--- config.mk ---
export PLATFORM = ihp-sg13g2
export DESIGN_NAME = brlwe_load_rx
export DESIGN_NICKNAME = d
export VERILOG_FILES = /design/src/rtl/brlwe_pkg.sv /design/src/rtl/brlwe_coef_ram.sv /design/src/rtl/brlwe_load_rx.sv
export SDC_FILE = /design/constraint.sdc
export NUM_CORES = 2
export LEC_CHECK = 0
export BUFFER_PORTS_ARGS = -buffer_cell sg13g2_buf_4
export CAP_MARGIN = 20
export CORE_UTILIZATION = 45
export DETAILED_ROUTE_END_ITERATION = 8
export SYNTH_ARGS = -nofsm -noshare
export SYNTH_HDL_FRONTEND = slang
export SYNTH_MEMORY_MAX_BITS = 65536
export SYNTH_SLANG_ARGS = --single-unit
--- constraint.sdc ---
create_clock -name clk -period 4.87 [get_ports clk]
set_input_delay 0.974 -clock clk [delete_from_list [all_inputs] [get_ports clk]]
set_output_delay 0.974 -clock clk [all_outputs]
set_load 0.03 [all_outputs]
--- src/rtl/brlwe_pkg.sv ---
// Shared constants and types for the BRLWE load path and decryption core.
package brlwe_pkg;

    localparam int N  = 256;
    localparam int QW = 8;
    localparam int AW = 8;

    typedef enum logic [1:0] {
        IDLE  = 2'd0,
        FILL  = 2'd1,
        ARMED = 2'd2,
        HOLD  = 2'd3
    } state_t;

    // One serial beat; field order matches the packed RAM word {r2, c1, c2}.
    typedef struct packed {
        logic          r2;
        logic [QW-1:0] c1;
        logic [QW-1:0] c2;
    } beat_t;

endpackage

--- src/rtl/brlwe_coef_ram.sv ---
// Single-write, registered-read coefficient array; the read register clears on reset
// so the consumer sees zeros until its first read.
module brlwe_coef_ram #(
    parameter int DEPTH = 256,
    parameter int AW    = 8,
    parameter int DW    = 17
) (
    input  logic          clk,
    input  logic          resetn,
    input  logic          we,
    input  logic [AW-1:0] waddr,
    input  logic [DW-1:0] wdata,
    input  logic          re,
    input  logic [AW-1:0] raddr,
    output logic [DW-1:0] rdata
);

    logic [DW-1:0] mem [DEPTH];

    always_ff @(posedge clk) begin
        if (we) begin
            mem[waddr] <= wdata;
        end
    end

    // A read that collides with a write returns the previous contents.
    always_ff @(posedge clk) begin
        if (!resetn) begin
            rdata <= '0;
        end else if (re) begin
            rdata <= mem[raddr];
        end
    end

endmodule

--- src/rtl/brlwe_load_rx.sv ---
// Core-side receiver for the BRLWE serial load protocol: buffers one frame,
// launches the datapath on start and holds the buffer until done.
module brlwe_load_rx #(
    parameter int N  = brlwe_pkg::N,
    parameter int QW = brlwe_pkg::QW,
    parameter int AW = brlwe_pkg::AW
) (
    input  logic          clk,
    input  logic          resetn,
    input  logic          load,
    input  logic          start,
    input  logic          r2_in,
    input  logic [QW-1:0] c1_in,
    input  logic [QW-1:0] c2_in,
    input  logic          rd_en,
    input  logic [AW-1:0] rd_addr,
    input  logic          done,
    input  logic          clr_err,
    output logic          rd_valid,
    output logic          rd_r2,
    output logic [QW-1:0] rd_c1,
    output logic [QW-1:0] rd_c2,
    output logic          go,
    output logic          full,
    output logic          busy,
    output logic          err_short,
    output logic          err_long,
    output logic          err_seq,
    output logic [15:0]   frame_cnt
);

    import brlwe_pkg::*;

    localparam int DW = 1 + 2*QW;

    state_t        state_q, state_d;
    logic [AW-1:0] wr_ptr_q, wr_ptr_d;
    logic          we;
    logic          cnt_inc;
    logic          ev_short, ev_long, ev_seq;
    logic          go_q, go_d;
    logic          rd_valid_q;
    logic          err_short_q, err_long_q, err_seq_q;
    logic [15:0]   frame_cnt_q;
    logic [DW-1:0] rd_word;

    always_comb begin
        state_d  = state_q;
        wr_ptr_d = wr_ptr_q;
        we       = 1'b0;
        cnt_inc  = 1'b0;
        ev_short = 1'b0;
        ev_long  = 1'b0;
        ev_seq   = 1'b0;
        case (state_q)
            IDLE: begin
                ev_seq = start;
                if (load) begin
                    we       = 1'b1;
                    wr_ptr_d = wr_ptr_q + AW'(1);
                    state_d  = FILL;
                end
            end
            FILL: begin
                if (load) begin
                    we       = 1'b1;
                    wr_ptr_d = wr_ptr_q + AW'(1);
                    if (wr_ptr_q == AW'(N-1)) begin
                        cnt_inc = 1'b1;
                        state_d = start ? HOLD : ARMED;
                    end else begin
                        ev_seq = start;
                    end
                end else begin
                    ev_short = 1'b1;
                    ev_seq   = start;
                    wr_ptr_d = '0;
                    state_d  = IDLE;
                end
            end
            ARMED: begin
                ev_long = load;
                if (start) begin
                    state_d = HOLD;
                end
            end
            HOLD: begin
                ev_long = load;
                ev_seq  = start;
                if (done) begin
                    wr_ptr_d = '0;
                    state_d  = IDLE;
                end
            end
            default: state_d = IDLE;
        endcase
        go_d = (state_d == HOLD) && (state_q != HOLD);
    end

    always_ff @(posedge clk) begin
        if (!resetn) begin
            state_q     <= IDLE;
            wr_ptr_q    <= '0;
            go_q        <= 1'b0;
            rd_valid_q  <= 1'b0;
            err_short_q <= 1'b0;
            err_long_q  <= 1'b0;
            err_seq_q   <= 1'b0;
            frame_cnt_q <= '0;
        end else begin
            state_q     <= state_d;
            wr_ptr_q    <= wr_ptr_d;
            go_q        <= go_d;
            rd_valid_q  <= rd_en;
            // A new event outranks a simultaneous clear.
            err_short_q <= ev_short | (err_short_q & ~clr_err);
            err_long_q  <= ev_long  | (err_long_q  & ~clr_err);
            err_seq_q   <= ev_seq   | (err_seq_q   & ~clr_err);
            if (cnt_inc) begin
                frame_cnt_q <= frame_cnt_q + 16'd1;
            end
        end
    end

    brlwe_coef_ram #(
        .DEPTH (N),
        .AW    (AW),
        .DW    (DW)
    ) u_ram (
        .clk    (clk),
        .resetn (resetn),
        .we     (we & resetn),
        .waddr  (wr_ptr_q),
        .wdata  ({r2_in, c1_in, c2_in}),
        .re     (rd_en),
        .raddr  (rd_addr),
        .rdata  (rd_word)
    );

    assign {rd_r2, rd_c1, rd_c2} = rd_word;
    assign rd_valid  = rd_valid_q;
    assign go        = go_q;
    assign full      = (state_q == ARMED) || (state_q == HOLD);
    assign busy      = (state_q != IDLE);
    assign err_short = err_short_q;
    assign err_long  = err_long_q;
    assign err_seq   = err_seq_q;
    assign frame_cnt = frame_cnt_q;

endmodule

==> metrics <==
Logic pwr share 3.9%; later-pin clock latency in the skew report 590 ps; Finish-stage setup viols 0; ANT nets after route 0; clk buf depth 5; Worst Path Required 5270 ps; reg-to-reg slack, setup 1070 ps; max-fanout violation count 8; CP max FO 8; RSZ-0062 raised after global routing no; Max IR drop VDD 0.00435 V; failing checks fanout limit; switch share 15.8%; Crit. End Element flop; clock-pin slew of the registers on the worst-case setup and hold paths 20 ps; slew margin rel. 13.5%; largest net degree at the start of global routing 17; CTS Buf Count 748; # H-tree levels 7; final hold violations 0; Mapped Area 375,000 um^2; Crit. path cell count 11; WP data arrival between 4000 and 5000 ps; clock sink count 4,400; Hold Path Class reg2reg; top_reg_cell synth dfrbpq_1; Placed Area between 400,000 and 500,000 um^2; die area 898,000 um^2; Clock Power Share 40.1%; cts hold-fix bufs 0; Boundary Pins 72; Clk Tree Root Cell buf_16; Metal2 GRT Util between 20% and 30%; initial drt markers between 7,000 and 8,000; Yosys cell types 38; post-synthesis instance total 13,500; Seq pwr share between 50% and 60%; most numerous cell on the critical path buf_1; PortBufs between 70 and 80; Worst Tran Pin Value approximately 2200 ps; sequential fraction of the synthesis area 57.5%; drt via density 6.44; initial core utilization 45.1%; first-pass GRT wire length 1,230,000 um; Worst Setup SP rd_addr[0]; Slowest Stage Delay on Critical Path 740 ps; Post-CTS Setup Inserts 0; CP Class in2reg; max frequency 259 MHz; design area 441,000 um^2; # DRC 0; gpl congestion 0.517; worst reg2reg path depth 5; cell count after placement 18,500; Synth Register Bits between 4,000 and 5,000; CP Cell Sequence buf_4, buf_2, buf_1, buf_1, buf_1, buf_1, mux4_1, mux2_1, mux4_1, a221oi_1, nand4_1; CTS tree done; Metal3 usage 21.6%; Post-CTS Resized 0; total global routing overflow 0; critical path endpoint u_ram.rdata[15]; Top Family by Delay on Critical Path buffers and inverters; reg-to-reg endpoint u_ram.mem[68][8]; drt wl/cell 46.5 um; Die Ht 947 um; GR peak layer Metal2; dpl hpwl approximately 680,000 um; initial antenna violation count 46; net load switching power approximately 0.014 W; Metal4 track demand over resource 0.947%; Vias 124,000; drt total wl 897,000 um; FP Rows 241; worst clock skew 27.4 ps; Worst path slowest cell a221oi_1; worst reg2reg path startpoint wr_ptr_q[0]; cell internal pwr 0.0741 W; Power Dens Cells 200 nW/um^2; vias in the first global route between 100k and 150k; Fin Setup TNS 0 ps; Tmin final a little under 4000 ps; fin cells 19,300; # nets final 19,300; total track usage 12.5%; Worst Path Buf+Inv 6; DR pass1 iterations 6; Synth Area per Inst 27.7 um^2; Leak around 28,000 nW; status finished with violations; period utilization 79.2%; crit start category input port; share of cells above drive strength 1 5.87%; Core Area 831,000 um^2; Tap Count 0; layout overhead on the synthesized area 17.7%; die span in x 947 um; max-cap check violation count 0; synth warn 1; Max Slew Vio Count 0
## stage by stage
step | setup slack [ps] | util (%) | hold WS (ps) | power, W
after CTS | 958 | 53.0 | 307 | 0.0878
after floorplan | 2390 | - | 297 | 0.0519
after global routing | 900 | 53.1 | 310 | 0.0895
final | 1010 | 53.1 | 307 | 0.0880
after detailed placement | 400 | 48.7 | 307 | 0.0530
after global placement | 416 | 48.7 | 305 | 0.0530
## flip-flops by register name (all words and copies together), names as in the netlist
name,cells
wr_ptr_q,8
err_long,1
frame_cnt,16
u_ram.rdata,17
err_short,1
rd_valid,1
err_seq,1
state_q,2
go,1
u_ram.mem,4352
## power by group through the flow
stage | Sequential [W] | Clock [W] | Combinational, W
detailed placement | 0.0497 | 0 | 0.00334
CTS | 0.0493 | 0.0352 | 0.00335
global placement | 0.0497 | 0 | 0.00335
finish | 0.0493 | 0.0353 | 0.00343
global route | 0.0493 | 0.0366 | 0.00365
floorplan | 0.0496 | 0 | 0.00228
## cell type report
cell class	count	area, um^2
multi-input cells	7515	141000
tie cells	4400	31900
clock inverters	2	16.3
inverters	23	127
clock buffers	788	35700
fillers	41700	390000
repair buffers	2146	16800
diodes	19	103
flip-flops and latches	4400	216000
## worst min-delay path: stages, from the launching register on
cell and delay (ps):
dfrbpq_1 170, a22oi_1 60, nor2_1 40
## layout by cell type (no fill, tap or decap), drive strengths merged, types with 9 or more instances in the layout
cell type,instances
a21o,24
a21oi,144
a221oi,83
a22oi,150
and2,60
antennanp,19
buf,2934
dfrbpq,4400
inv,25
mux2,4555
mux4,1063
nand2,424
nand2b,208
nand3,98
nand4,32
nor2,186
nor2b,34
nor3,56
nor4,32
o21ai,304
or2,18
tiehi,4400
xor2,9
## cell families (layout without fill, tap and decap cells)
kind of cell,Yosys count,in the layout,synth area share [%]
AO/OA/AOI/OAI,705,705,1.92
XOR/XNOR,15,15,0.0581
buffers and inverters,1609,2959,4.95
flip-flops,4400,4400,57.5
multiplexers,5618,5618,32.9
other,1,4419,0.00194
AND/OR/NAND/NOR,1177,1177,2.66
## worst min-delay path by stage
stage | to | from | cells after the start | slack, ps
after floorplan | u_ram.mem[127][11] | u_ram.mem[127][11] | 1 | 300
after global placement | wr_ptr_q[1] | wr_ptr_q[1] | 2 | 310
after detailed placement | wr_ptr_q[1] | wr_ptr_q[1] | 2 | 310
after CTS | go | start | 2 | 310
after global routing | go | start | 2 | 310
final | err_long | err_long | 2 | 310
## per-layer routing
metal / share of wire [%] / up-vias / wire, um
Metal3: 47 / 3157 / 422000
Metal5: 0.41 / - / 3640
Metal1: - / 61300 / -
Metal4: 4.8 / 154 / 43500
Metal2: 48 / 59500 / 428000
## synth_stat cells, types with 2 or more instances
| cell type | instances | share of area [%] |
|---|---|---|
| nand2b_1 | 208 | 0.50 |
| buf_4 | 561 | 2.2 |
| or3_1 | 5 | 0.017 |
| buf_8 | 137 | 0.86 |
| nand3_1 | 98 | 0.24 |
| or4_1 | 6 | 0.023 |
| nand4_1 | 32 | 0.093 |
| xnor2_1 | 6 | 0.023 |
| and3_1 | 5 | 0.017 |
| nor4_1 | 32 | 0.093 |
| xor2_1 | 9 | 0.035 |
| dfrbpq_1 | 4400 | 58 |
| mux4_1 | 1063 | 11 |
| buf_16 | 2 | 0.024 |
| or2_1 | 18 | 0.044 |
| nor3_1 | 55 | 0.13 |
| nor2_1 | 186 | 0.36 |
| a21o_1 | 24 | 0.081 |
| and4_1 | 6 | 0.023 |
| a22oi_1 | 150 | 0.43 |
| a21oi_1 | 144 | 0.35 |
| nand2_1 | 383 | 0.74 |
| nand2_2 | 41 | 0.12 |
| inv_1 | 22 | 0.032 |
| nand3b_1 | 6 | 0.020 |
| and2_1 | 59 | 0.14 |
| mux2_1 | 4555 | 22 |
| buf_2 | 293 | 0.71 |
| nor2b_1 | 33 | 0.080 |
| buf_1 | 593 | 1.1 |
| o21ai_1 | 304 | 0.74 |
| a221oi_1 | 83 | 0.32 |
No activity file was read; power rests on OpenSTA's default activity.
